File: config.mk
export PLATFORM = ihp-sg13g2
export DESIGN_NAME = alu_vector_driver
export DESIGN_NICKNAME = d
export VERILOG_FILES = /design/src/rtl/alu_vector_driver.sv
export SDC_FILE = /design/constraint.sdc
export NUM_CORES = 1
export LEC_CHECK = 0
export ABC_AREA = 1
export BUFFER_PORTS_ARGS = -buffer_cell sg13g2_buf_2
export CORE_MARGIN = 22
export CORE_UTILIZATION = 44
export DETAILED_ROUTE_END_ITERATION = 10
export MAX_ROUTING_LAYER = Metal4
export PLACE_DENSITY = 0.64
export SYNTH_ARGS = -nofsm -noshare
export SYNTH_HDL_FRONTEND = slang
export SYNTH_SLANG_ARGS = --single-unit
export TNS_END_PERCENT = 1
File: constraint.sdc
create_clock -name clock -period 1.8 [get_ports clock]
set_input_delay 0.18 -clock clock [delete_from_list [all_inputs] [get_ports clock]]
set_output_delay 0.18 -clock clock [all_outputs]
set_load 0.02 [all_outputs]
File: src/rtl/alu_vector_driver.sv
// Drives pseudo-random vectors into a 4-bit ALU and checks each result against a golden model.
// Results are compacted into a MISR, and mismatches are counted with saturation; one vector is issued per cycle.
module alu_vector_driver #(
  parameter int          WIDTH = 4,
  parameter logic [15:0] SEED  = 16'hACE1
) (
  input  logic             clock,
  input  logic             reset,
  input  logic             io_start,
  input  logic [15:0]      io_numVectors,
  input  logic [3:0]       io_opMask,
  output logic [WIDTH-1:0] io_alu_a,
  output logic [WIDTH-1:0] io_alu_b,
  output logic [1:0]       io_alu_opcode,
  input  logic [WIDTH-1:0] io_alu_out,
  output logic             io_busy,
  output logic             io_done,
  output logic [15:0]      io_signature,
  output logic [15:0]      io_mismatches
);

  typedef enum logic [1:0] {IDLE, RUN, DRAIN, DONE} state_t;

  state_t           state_q;
  logic [15:0]      lfsr_q, lfsr_d;
  logic [15:0]      cnt_q;
  logic [3:0]       mask_q, eff_mask;
  logic             vld_q;
  logic [WIDTH-1:0] a_q, b_q, exp_d;
  logic [1:0]       op_q, op_d, low_op;
  logic             busy_q, done_q;
  logic [15:0]      sig_q, sig_d, mism_q, mism_d;

  assign lfsr_d = {lfsr_q[14:0], lfsr_q[15] ^ lfsr_q[13] ^ lfsr_q[12] ^ lfsr_q[10]};

  // Disabled raw opcodes fall back to the lowest enabled one; an empty mask means add-only.
  assign eff_mask = (mask_q == 4'd0) ? 4'b0001 : mask_q;

  always_comb begin
    low_op = 2'd0;
    for (int k = 3; k >= 0; k--) begin
      if (eff_mask[k]) low_op = 2'(k);
    end
    op_d = eff_mask[lfsr_q[9:8]] ? lfsr_q[9:8] : low_op;
  end

  always_comb begin
    exp_d = '0;
    case (op_q)
      2'd0:    exp_d = a_q + b_q;
      2'd1:    exp_d = a_q - b_q;
      2'd2:    exp_d = a_q;
      default: exp_d = b_q;
    endcase
  end

  assign sig_d  = {sig_q[14:0], sig_q[15] ^ sig_q[13] ^ sig_q[12] ^ sig_q[10]}
                ^ {{(16-WIDTH){1'b0}}, io_alu_out};
  assign mism_d = ((io_alu_out != exp_d) && (mism_q != 16'hFFFF)) ? mism_q + 16'd1 : mism_q;

  always_ff @(posedge clock or posedge reset) begin
    if (reset) begin
      state_q <= IDLE;
      lfsr_q  <= SEED;
      cnt_q   <= '0;
      mask_q  <= '0;
      vld_q   <= 1'b0;
      a_q     <= '0;
      b_q     <= '0;
      op_q    <= '0;
      busy_q  <= 1'b0;
      done_q  <= 1'b0;
      sig_q   <= '0;
      mism_q  <= '0;
    end else begin
      done_q <= 1'b0;
      vld_q  <= 1'b0;
      // The vector on the ALU pins was issued last cycle; its result is settled now.
      if (vld_q) begin
        sig_q  <= sig_d;
        mism_q <= mism_d;
      end
      case (state_q)
        IDLE: begin
          if (io_start) begin
            cnt_q  <= io_numVectors;
            mask_q <= io_opMask;
            sig_q  <= '0;
            mism_q <= '0;
            lfsr_q <= SEED;
            if (io_numVectors == 16'd0) begin
              state_q <= DONE;
              done_q  <= 1'b1;
            end else begin
              state_q <= RUN;
              busy_q  <= 1'b1;
            end
          end
        end
        RUN: begin
          a_q    <= lfsr_q[WIDTH-1:0];
          b_q    <= lfsr_q[2*WIDTH-1:WIDTH];
          op_q   <= op_d;
          lfsr_q <= lfsr_d;
          cnt_q  <= cnt_q - 16'd1;
          vld_q  <= 1'b1;
          if (cnt_q == 16'd1) state_q <= DRAIN;
        end
        DRAIN: begin
          state_q <= DONE;
          done_q  <= 1'b1;
          busy_q  <= 1'b0;
        end
        default: state_q <= IDLE;
      endcase
    end
  end

  assign io_alu_a      = a_q;
  assign io_alu_b      = b_q;
  assign io_alu_opcode = op_q;
  assign io_busy       = busy_q;
  assign io_done       = done_q;
  assign io_signature  = sig_q;
  assign io_mismatches = mism_q;

endmodule

==> out/metrics.yaml, run 1 <==
sta:
  max_slew_margin: 0.9040
  final-setup-viol-count: 0
  clock_skew_ns: 0.005028
  final-hold-violation-count: 0
  drv_fanout: 1
  rsz0062_at_grt: "yes"
  tightestPinTransition_ns: 0.2406
  layout_worst_path_cycle_share: 0.9160
  max_freq_mhz: 606.5
  finalMaxSlewViolations: 0
  final.min_clock_period_ns: 1.649
cells_and_area:
  finalNonFillerCells: 648
  fillers: 1018
  layout.nets: 664
  multiInputGateArea_mm2: 0.003199
  final_cell_area_mm2: 0.009119
  ff_latch_area_mm2: 0.004073
  post_route_cells_drive_above_1_share: 0.2176
  area_growth_syn_to_layout_pct: 16.37
  antennaDiodeCount: 0
power_and_ir_drop:
  cell_internal_pwr_mw: 3.907
  total_leakage_power_nw: 579.7
  sw_frac_of_total: 0.2281
  clkPwrFrac: 0.236
  power_density_mw_per_mm2: 555.1
  vdd_ir_drop_max_uv: 8123
  switchingPower_mw: 1.155
  combPwrFrac: 0.171
  seq_power_share: 0.593
synthesis:
  synthesis.area_mm2: 0.007836
  post_synth_num_cell_types: 28
  synth-main-ff-cell: "sg13g2_dfrbpq_1"
  yosys_warnings: 1
  synth-seq-cells: 83
  ys_top_cells_by_area: "sg13g2_dfrbpq_1 52%, sg13g2_nand2_1 8.1%, sg13g2_o21ai_1 7.4%, sg13g2_a21oi_1 6.0%, sg13g2_inv_1 4.6%"
  postSynthAreaPerCell_um2: 14.93
  synth_top_area_frac: 0.5189
  ys_top_cells_by_count: "87 x sg13g2_nand2_1, 83 x sg13g2_dfrbpq_1, 66 x sg13g2_inv_1"
  synth_area_leader_cell: "sg13g2_dfrbpq_1"
  synth_seq_area_share: 0.5189
  postSynthNetCount: 552
  post_synth_inst_count: 525
  synthMostInstantiatedCell: "sg13g2_nand2_1"
floorplan:
  io-pin-count: 71
  placement_rows: 35
  dieHeight_um: 177.5
  die_footprint_mm2: 0.03149
  tapCellCount: 0
  chipWidth_um: 177.5
  initial_utilization: 0.4455
  core-area_mm2: 0.01759
grt:
  number_of_global_route_vias_before_repair: 3848
  grt_first_pass_wirelength_mm: 24.12
  grt_usage: 0.09245
  grt_max_degree: 17
  grt_overflow_total: 0
  grt_antenna_before_repair: 0
worst_setup_path:
  slowest_stage: "sg13g2_dfrbpq_2"
  timing.critical_path.cells: "inv_8 -> nand2_2 -> nand2_1 -> nand2_2 -> nand3_1 -> a21oi_2 -> nor2_2 -> nor2_2 -> nand2_2 -> nand2_1 -> nand2b_1 -> nand2_2 -> nor2_2 -> nand3_1 -> nand2_2 -> nor2b_2 -> buf_1 -> nor2_1 -> nor3_2"
  worstSetupPathType: "flop to flop"
  crit-reg2reg-capture: "io_mismatches[4]"
  crit-reg2reg-launch: "io_alu_opcode[1]"
  timing.critical_path.required_ns: 2.01
  critical_path.max_stage_delay_ns: 0.21
  critPathCaptureType: "flop"
  timing.critical_path.from_type: "flop"
  timing.reg2reg.worst_path_depth: 19
  worst-path-max-fanout: 5
  worstPathArrival_ns: 1.86
  critical_path.most_common_cell: "sg13g2_nand2_2"
  regToRegSetupSlack_ns: 0.15
clock_tree:
  cts_max_level: 4
  cts.root.buffer_cell: "sg13g2_buf_4"
  cts.clk_slew.worst_paths_ns: 0.04
  cts_sinks: 83
  tritoncts: "done"
  clockBufferDepth: 2
  worstSkewPairLatency_ns: 0.33
  numCtsBuffers: 17
min_path:
  worst_hold_end: "mask_q[0]"
  min-delay-path-class: "input port to flop"
  worst_hold_startpoint: "io_opMask[0]"
  holdPathStages: 3
routing:
  route.metal4.wl_um: 392
  vias: 3740
  wirelength_metal2_mm: 7.896
  post_drt_via_cell_ratio: 5.772
  finalWirelength_mm: 15.00
  count_of_tritonroute_iterations_in_the_first_routing_pass: 4
  antenna_left: 0
  drc: 0
  wl_metal3_mm: 6.711
  drt_wl_cell_um: 23.15
  drt-initial-drc-count: 142
  top_signal_layer_used: "Metal4"
run_status:
  status: "complete, but fails checks"
  violations: "max-fanout violations"
flow_run:
  cap_violations: 0
placed_design:
  gp_congestion: 0.6291
  dpl_cell_area_mm2: 0.008622
  detailedPlacementHpwl_mm: 11.72
  place_inst: 615
  port-buffer-count: 70
==> timing repair <==
action,in CTS,in global routing
hold buffers,0,0
endpoints found under the setup margin,0,13
gates resized for setup,0,6
setup buffers,0,3
==> through the flow <==
stage / power, mW / TNS, ns / utilization / setup slack [ns] / hold slack [ns]
3_5_place_dp: 3.895 / 0 / 0.4902 / 0.1291 / 0.2833
3_3_place_gp: 3.881 / 0 / 0.4902 / 0.1882 / 0.2690
4_1_cts: 5.107 / 0 / 0.5165 / 0.1179 / 0.02366
2_1_floorplan: 3.515 / 0 / - / 0.1837 / 0.2584
5_1_grt: 5.278 / -0.02144 / 0.5184 / -0.01340 / 0.02459
6_report: 5.062 / 0 / 0.5184 / 0.1513 / 0.03720
==> layout by cell type (no fill, tap or decap), types with 16 or more instances in the layout <==
master / synthesis / routed
sg13g2_inv_1: 66 / 78
sg13g2_buf_1: 17 / 37
sg13g2_buf_8: 0 / 16
sg13g2_dfrbpq_1: 83 / 79
sg13g2_o21ai_1: 64 / 64
sg13g2_nand3_1: 16 / 16
sg13g2_a21oi_1: 52 / 52
sg13g2_buf_2: 1 / 74
sg13g2_nor2_1: 29 / 28
sg13g2_nand2_1: 87 / 87
==> cell families (layout without fill, tap and decap cells) <==
logic type | after synthesis | in the layout | share of synthesized area
muxes | 2 | 2 | 0.004631
DFF | 83 | 83 | 0.5189
AOI/OAI and AO/OA | 127 | 127 | 0.1512
and+or+nand+nor | 203 | 203 | 0.2223
xor gates and xnor gates | 16 | 16 | 0.02964
buffers and inverters | 94 | 217 | 0.07340
==> power groups by stage <==
| stage | clock [mW] | sequential (mW) | combinational (mW) |
|---|---|---|---|
| finish | 1.20 | 3.00 | 0.867 |
| global route | 1.28 | 3.03 | 0.965 |
| CTS | 1.22 | 3.00 | 0.885 |
| detailed placement | 0 | 3.02 | 0.875 |
| global placement | 0 | 3.01 | 0.868 |
| floorplan | 0 | 3.16 | 0.355 |
==> routing by layer <==
layer,GRT usage,vias to the layer above
Metal1,-,2015
Metal2,0.1639,1665
Metal3,0.1062,60
Metal4,0.002912,0
Metal5,-,-
==> cell type report <==
cell class              count  share of cell area
clock buffers              17             0.04298
multi-input cells         348              0.3508
repair buffers            111              0.1031
inverters                  76             0.04875
clock inverters            13            0.007760
flip-flops and latches     83              0.4467
==> sequential cells by signal, summed over array words and instances (netlist names) <==
name,count
vld_q,1
io_done,1
io_alu_b,4
mask_q,4
state_q,2
io_alu_a,4
io_alu_opcode,2
io_busy,1
lfsr_q,16
cnt_q,16
io_mismatches,16
io_signature,16
==> worst max-delay path: cells and delay by family (launching register included) <==
family / cells / cell delay, ns
AO/OA/AOI/OAI: 1 / 0.14
buffers and inverters: 2 / 0.13
flip-flops: 1 / 0.21
AND/OR/NAND/NOR: 16 / 1.04
==> worst max path at each step <==
stage / from / end / slack [ns] / cells past startpoint
floorplan: io_alu_opcode[1] / io_mismatches[2] / 0.18 / 20
global placement: io_alu_opcode[1] / io_mismatches[5] / 0.19 / 18
detailed placement: io_alu_opcode[1] / io_mismatches[5] / 0.13 / 18
CTS: io_alu_opcode[1] / io_mismatches[5] / 0.12 / 18
global route: io_alu_opcode[1] / io_mismatches[4] / -0.01 / 18
finish: io_alu_opcode[1] / io_mismatches[4] / 0.15 / 19
Note: power is estimated with default switching activity, not from simulation.
==> inputs of run 2 (changes only) <==
Settings changed: CORE_UTILIZATION 44 to 48, PLACE_DENSITY 0.64 to 0.69.
==> out/metrics.yaml, run 2 (synthesis gave the netlist of run 1 again) <==
floorplan:
  initial_utilization: 0.4920  # +0.04654
  die_footprint_mm2: 0.02950  # -6.3%
  chipWidth_um: 171.8  # -3.2%
  tapCellCount: 0  # unchanged
  core-area_mm2: 0.01593  # -9.5%
  io-pin-count: 71  # unchanged
  placement_rows: 33  # -5.7%
  dieHeight_um: 171.8  # -3.2%
placed_design:
  place_inst: 621  # +0.98%
  dpl_cell_area_mm2: 0.008660  # +0.44%
  dpl_worst_slack_ns: 0.04650  # -0.08259 ns
  gp_congestion: 0.6174  # -1.9%
  port-buffer-count: 70  # unchanged
  detailedPlacementHpwl_mm: 11.83  # +0.94%
worst_setup_path:
  critical_path.max_stage_delay_ns: 0.22  # about the same
  timing.critical_path.cells: "inv_8 -> nand2_2 -> nand3_1 -> nand3_1 -> a21oi_2 -> o21ai_1 -> nand2_1 -> nand3_1 -> nand2_1 -> nand2_2 -> nand3_1 -> nand2_2 -> nor2b_2 -> inv_2 -> nor2b_2 -> nor2_2 -> nor2_2"
  timing.reg2reg.worst_path_depth: 17  # -2
  slowest_stage: "sg13g2_dfrbpq_2"
  critPathCaptureType: "flop"
  timing.critical_path.required_ns: 2.02  # about the same
  worstSetupPathType: "flop to flop"
  regToRegSetupSlack_ns: 0.05  # -0.10 ns
  critical_path_depth_in_cells: 17  # -2
  critical_path.most_common_cell: "sg13g2_nand3_1"
  worstPathBufferInverterCount: 2  # unchanged
  crit-reg2reg-launch: "io_alu_opcode[1]"
  worstPathArrival_ns: 1.97  # +0.11 ns
  timing.critical_path.from_type: "flop"
  worst-path-max-fanout: 4  # -1
  crit-reg2reg-capture: "io_mismatches[5]"
  cpLargestDelayFamily: "simple AND/OR/NAND/NOR gates"
min_path:
  worst_hold_end: "mask_q[3]"
  min-delay-path-class: "input port to flop"
  worst_hold_startpoint: "io_opMask[3]"
  holdPathStages: 3  # unchanged
sta:
  tightestPinTransition_ns: 0.2336  # -0.007024 ns
  clock_skew_ns: 0.004716  # -0.0003121 ns
  final-setup-viol-count: 0  # unchanged
  final-hold-violation-count: 0  # unchanged
  timing.setup.tns_ns: 0  # unchanged
  max_freq_mhz: 572.1  # -5.7%
  rsz0062_at_grt: "yes"
  finalMaxSlewViolations: 0  # unchanged
  finalHoldWorstSlack_ns: 0.03517  # -0.002027 ns
  layout_worst_path_cycle_share: 0.9711  # +0.05513
  final.min_clock_period_ns: 1.748  # +0.09924 ns
  setup_ws_ns: 0.05205  # -0.09924 ns
  drv_fanout: 1  # unchanged
  max_slew_margin: 0.9068  # +0.002802
clock_tree:
  numCtsBuffers: 17  # unchanged
  cts_max_level: 4  # unchanged
  clockBufferDepth: 2  # unchanged
  cts.root.buffer_cell: "sg13g2_buf_4"
  cts.clk_slew.worst_paths_ns: 0.04  # about the same
  tritoncts: "done"
  cts_sinks: 83  # unchanged
  worstSkewPairLatency_ns: 0.33  # about the same
cells_and_area:
  post_route_cells_drive_above_1_share: 0.2094  # -0.008184
  layout_commonest_cell: "sg13g2_nand2_1"
  area_growth_syn_to_layout_pct: 17.37
  final_cell_area_mm2: 0.009197  # +0.86%
  finalNonFillerCells: 659  # +1.7%
  antennaDiodeCount: 0  # unchanged
  layout.nets: 675  # +1.7%
  final_cell_mix: "86 x sg13g2_nand2_1, 80 x sg13g2_dfrbpq_1, 78 x sg13g2_inv_1"
flow_run:
  cap_violations: 0  # unchanged
power_and_ir_drop:
  total_leakage_power_nw: 471.5  # -19%
  power_density_mw_per_mm2: 550.5  # -0.82%
  vdd_ir_drop_max_uv: 24250  # +200%
grt:
  grt_first_pass_wirelength_mm: 24.46  # +1.4%
  grt_usage: 0.1008  # +0.008366
  number_of_global_route_vias_before_repair: 3948  # +2.6%
  grt_antenna_before_repair: 0  # unchanged
  grt_max_degree: 17  # unchanged
  grt_overflow_total: 0  # unchanged
routing:
  count_of_tritonroute_iterations_in_the_first_routing_pass: 4  # unchanged
  drc: 0  # unchanged
  drt_wl_cell_um: 23.23  # +0.34%
  finalWirelength_mm: 15.31  # +2.0%
  vias: 3835  # +2.5%
  antenna_left: 0  # unchanged
  post_drt_via_cell_ratio: 5.819  # +0.83%
  drt-initial-drc-count: 164  # +15%
run_status:
  violations: "max-fanout violations"
  status: "complete, but fails checks"
## run 2: worst min-delay path, delay by kind of cell
kind                   cells  cell delay (ns)
buffers and inverters      1             0.05
AND/OR/NAND/NOR            1             0.04
AO/OA/AOI/OAI              1             0.04
## run 2: metal layers
metal   wire (um)  global-route usage  vias to the layer above
Metal1          -                   -                     2033
Metal2       8081              0.1868                     1720
Metal3       6731              0.1119                       82
Metal4        495           0.0003155                        0
Metal5          0                   -                        -
## run 2: timing repair
| item | CTS | global route |
|---|---|---|
| gates resized for setup | 0 | 6 |
| setup buffers | 0 | 9 |
| setup endpoints to repair | 0 | 18 |
| hold buffers | 0 | 0 |
## run 2: power by group
group	internal, mW	switching [mW]
combinational	0.389	0.484
sequential	2.83	0.171
clock	0.692	0.498
total	3.91	1.15
## run 2: metrics by stage
stage                     total power, mW    util
after floorplan                     3.515       -
after global placement              3.875  0.5437
after detailed placement            3.906  0.5437
after CTS                           5.105  0.5728
after global routing                5.281  0.5775
final                               5.063  0.5775
## run 2: worst max path at each step
stage | from | endpoint
after floorplan | io_alu_opcode[1] | io_mismatches[2]
after global placement | io_alu_opcode[1] | io_mismatches[2]
after detailed placement | io_alu_opcode[1] | io_mismatches[2]
after CTS | io_alu_opcode[1] | io_mismatches[2]
after global routing | io_alu_opcode[0] | io_mismatches[5]
final | io_alu_opcode[1] | io_mismatches[5]
## run 2: area by class of cell
| cell class | count | area, um2 |
|---|---|---|
| clock inverters | 13 | 70.76 |
| clock buffers | 17 | 391.9 |
| flip-flops and latches | 83 | 4072 |
| multi-input cells | 348 | 3206 |
| fillers | 882 | 6730 |
| inverters | 76 | 444.5 |
| repair buffers | 122 | 1012 |
==> inputs of run 3 (changes only) <==
Settings changed: CORE_UTILIZATION 48 to 52, MAX_ROUTING_LAYER Metal4 to default, PLACE_DENSITY 0.69 to 0.75, SKIP_LAST_GASP from default to 1.
==> out/metrics.yaml, run 3 (synthesis gave the netlist of run 1 again) <==
run_status:
  status: "complete, but fails checks"
  violations: "max-fanout violations"
worst_setup_path:
  timing.reg2reg.worst_path_depth: 19  # +2
  timing.critical_path.required_ns: 2.02  # about the same
  crit-reg2reg-launch: "io_alu_opcode[1]"
  worstSetupPathType: "flop to flop"
  worstPathArrival_ns: 1.87  # -0.10 ns
  worst-path-max-fanout: 5  # +1
  worstSetupStartpoint: "io_alu_opcode[1]"
  timing.critical_path.from_type: "flop"
  end_point_of_the_critical_path: "io_mismatches[2]"
  regToRegSetupSlack_ns: 0.14  # +0.09 ns
  critPathCaptureType: "flop"
  crit-reg2reg-capture: "io_mismatches[2]"
cells_and_area:
  layout.nets: 668  # -1.0%
  antennaDiodeCount: 0  # unchanged
  fillers: 786  # -11%
  final_cell_mix: "86 x sg13g2_nand2_1, 79 x sg13g2_dfrbpq_1, 78 x sg13g2_inv_1"
  post_route_cells_drive_above_1_share: 0.2163  # +0.006849
  layout_commonest_cell: "sg13g2_nand2_1"
  finalNonFillerCells: 652  # -1.1%
  final_cell_area_mm2: 0.009157  # -0.43%
  area_growth_syn_to_layout_pct: 16.86
grt:
  number_of_global_route_vias_before_repair: 3879  # -1.7%
  grt_usage: 0.07383  # -0.02699
  grt_antenna_before_repair: 0  # unchanged
  grt_max_degree: 17  # unchanged
  grt_overflow_total: 0  # unchanged
  grt_first_pass_wirelength_mm: 24.12  # -1.4%
floorplan:
  placement_rows: 32  # -3.0%
  chipWidth_um: 166.8  # -2.9%
  tapCellCount: 0  # unchanged
  dieHeight_um: 166.8  # -2.9%
  die_footprint_mm2: 0.02781  # -5.7%
  initial_utilization: 0.5293  # +0.03726
  core-area_mm2: 0.01481  # -7.0%
  io-pin-count: 71  # unchanged
routing:
  antenna_left: 0  # unchanged
  route.metal4.wl_um: 396  # -20%
  count_of_tritonroute_iterations_in_the_first_routing_pass: 4  # unchanged
  drt_wl_cell_um: 22.84  # -1.7%
  vias: 3846  # +0.29%
  wl_metal3_mm: 6.387  # -5.1%
  post_drt_via_cell_ratio: 5.899  # +1.4%
  wirelength_metal2_mm: 8.107  # +0.32%
  drt-initial-drc-count: 239  # +46%
  drc: 0  # unchanged
  finalWirelength_mm: 14.89  # -2.7%
placed_design:
  dpl_worst_slack_ns: 0.1118  # +0.06526 ns
  port-buffer-count: 70  # unchanged
  gp_congestion: 0.5265  # -15%
  place_inst: 618  # -0.48%
  dpl_cell_area_mm2: 0.008642  # -0.21%
  detailedPlacementHpwl_mm: 11.67  # -1.3%
clock_tree:
  worstSkewPairLatency_ns: 0.33  # about the same
  cts.root.buffer_cell: "sg13g2_buf_4"
  numCtsBuffers: 17  # unchanged
  cts_sinks: 83  # unchanged
  tritoncts: "done"
  clockBufferDepth: 2  # unchanged
  cts.clk_slew.worst_paths_ns: 0.04  # about the same
  cts_hold_repair.buffers: 0  # unchanged
  cts_max_level: 4  # unchanged
min_path:
  min-delay-path-class: "input port to flop"
power_and_ir_drop:
  power_density_mw_per_mm2: 552.8  # +0.41%
  seq_power_share: 0.593  # about the same
  sw_frac_of_total: 0.2281  # +0.0003207
  total_leakage_power_nw: 407.4  # -14%
  combPwrFrac: 0.174  # +0.002
  cell_internal_pwr_mw: 3.907  # about the same
  vdd_ir_drop_max_uv: 11530  # -52%
  switchingPower_mw: 1.155  # +0.12%
  clkPwrFrac: 0.233  # -0.002
sta:
  rsz0062_at_grt: "yes"
  max_freq_mhz: 603.3  # +5.4%
  final-hold-violation-count: 0  # unchanged
  layout_worst_path_cycle_share: 0.9209  # -0.05017
  finalMaxSlewViolations: 0  # unchanged
  drv_fanout: 1  # unchanged
  max_slew_margin: 0.9048  # -0.002043
  final-setup-viol-count: 0  # unchanged
  tightestPinTransition_ns: 0.2387  # +0.005122 ns
  clock_skew_ns: 0.004039  # -0.0006775 ns
  final.min_clock_period_ns: 1.658  # -0.09031 ns
  setup_ws_ns: 0.1424  # +0.09031 ns
flow_run:
  cap_violations: 0  # unchanged
-- run 3: cell count changes in the layout (fill, tap and decap cells not counted) --
cell and delta:
sg13g2_dfrbpq_1 -1, sg13g2_nor2b_1 +1, sg13g2_a21oi_2 +1, sg13g2_dfrbpq_2 +1, sg13g2_nor3_2 +1, sg13g2_nor3_1 -1, sg13g2_nor2_1 +1, sg13g2_buf_1 -9
sg13g2_buf_2 +2, sg13g2_a21oi_1 -1, sg13g2_nor2b_2 -1, sg13g2_nor2_2 -1
-- run 3: final cells by class --
type	count	area, um2	area share
clock buffers	17	391.9	0.04280
inverters	76	444.5	0.04854
clock inverters	13	70.76	0.007727
flip-flops and latches	83	4073	0.4448
multi-input cells	348	3211	0.3507
repair buffers	115	965.3	0.1054
-- run 3: worst min-delay path by stage --
stage                 startpoint    endpoint  slack, ns  cells past startpoint
floorplan             lfsr_q[14]  lfsr_q[15]       0.26                      1
global placement      lfsr_q[14]  lfsr_q[15]       0.27                      1
detailed placement    lfsr_q[11]  lfsr_q[12]       0.27                      1
CTS                 io_opMask[3]   mask_q[3]       0.03                      3
global route        io_opMask[3]   mask_q[3]       0.02                      3
finish              io_opMask[3]   mask_q[3]       0.05                      3
-- run 3: layer usage --
| metal | up-vias | GRT usage | part of all wire |
|---|---|---|---|
| Metal2 | 1756 | 0.1905 | 0.54 |
| Metal5 | - | 0 | 0 |
| Metal1 | 2007 | - | - |
| Metal4 | 0 | 0.001132 | 0.027 |
| Metal3 | 83 | 0.1130 | 0.43 |
-- run 3: metrics by stage --
| step | utilization | TNS, ns | total power, mW | hold slack [ns] |
|---|---|---|---|---|
| finish | 0.6185 | 0 | 5.062 | 0.04762 |
| global route | 0.6185 | -0.1199 | 5.280 | 0.01935 |
| CTS | 0.6150 | 0 | 5.094 | 0.03351 |
| detailed placement | 0.5837 | 0 | 3.900 | 0.2737 |
| global placement | 0.5837 | 0 | 3.870 | 0.2710 |
| floorplan | - | 0 | 3.515 | 0.2584 |
-- run 3: timing repair --
action	CTS	global route
resized for setup	0	7
setup buffers	0	4
endpoints found under the setup margin	0	13
-- run 3: worst max-delay path, cell delays in order, from the launching register on --
cell and delay, ns:
sg13g2_dfrbpq_2 0.23, sg13g2_inv_8 0.04, sg13g2_nand2_2 0.05, sg13g2_nand3_1 0.13
sg13g2_nand3_1 0.11, sg13g2_buf_1 0.09, sg13g2_nand2_1 0.05, sg13g2_nand2_1 0.04
sg13g2_nand3_1 0.11, sg13g2_nand3_1 0.06, sg13g2_nand3_1 0.10, sg13g2_nor2_2 0.08
sg13g2_nand3_1 0.11, sg13g2_nand2_2 0.09, sg13g2_inv_2 0.04, sg13g2_nand2_2 0.03
sg13g2_inv_2 0.04, sg13g2_nand2_2 0.04, sg13g2_nand2_1 0.07, sg13g2_nor2_2 0.05
-- run 3: power by group through the flow --
stage	logic, mW	registers (mW)	clock network, mW
after floorplan	0.355	3.16	0
after global placement	0.859	3.01	0
after detailed placement	0.877	3.02	0
after CTS	0.887	3.00	1.21
after global routing	0.968	3.03	1.28
final	0.879	3.00	1.18
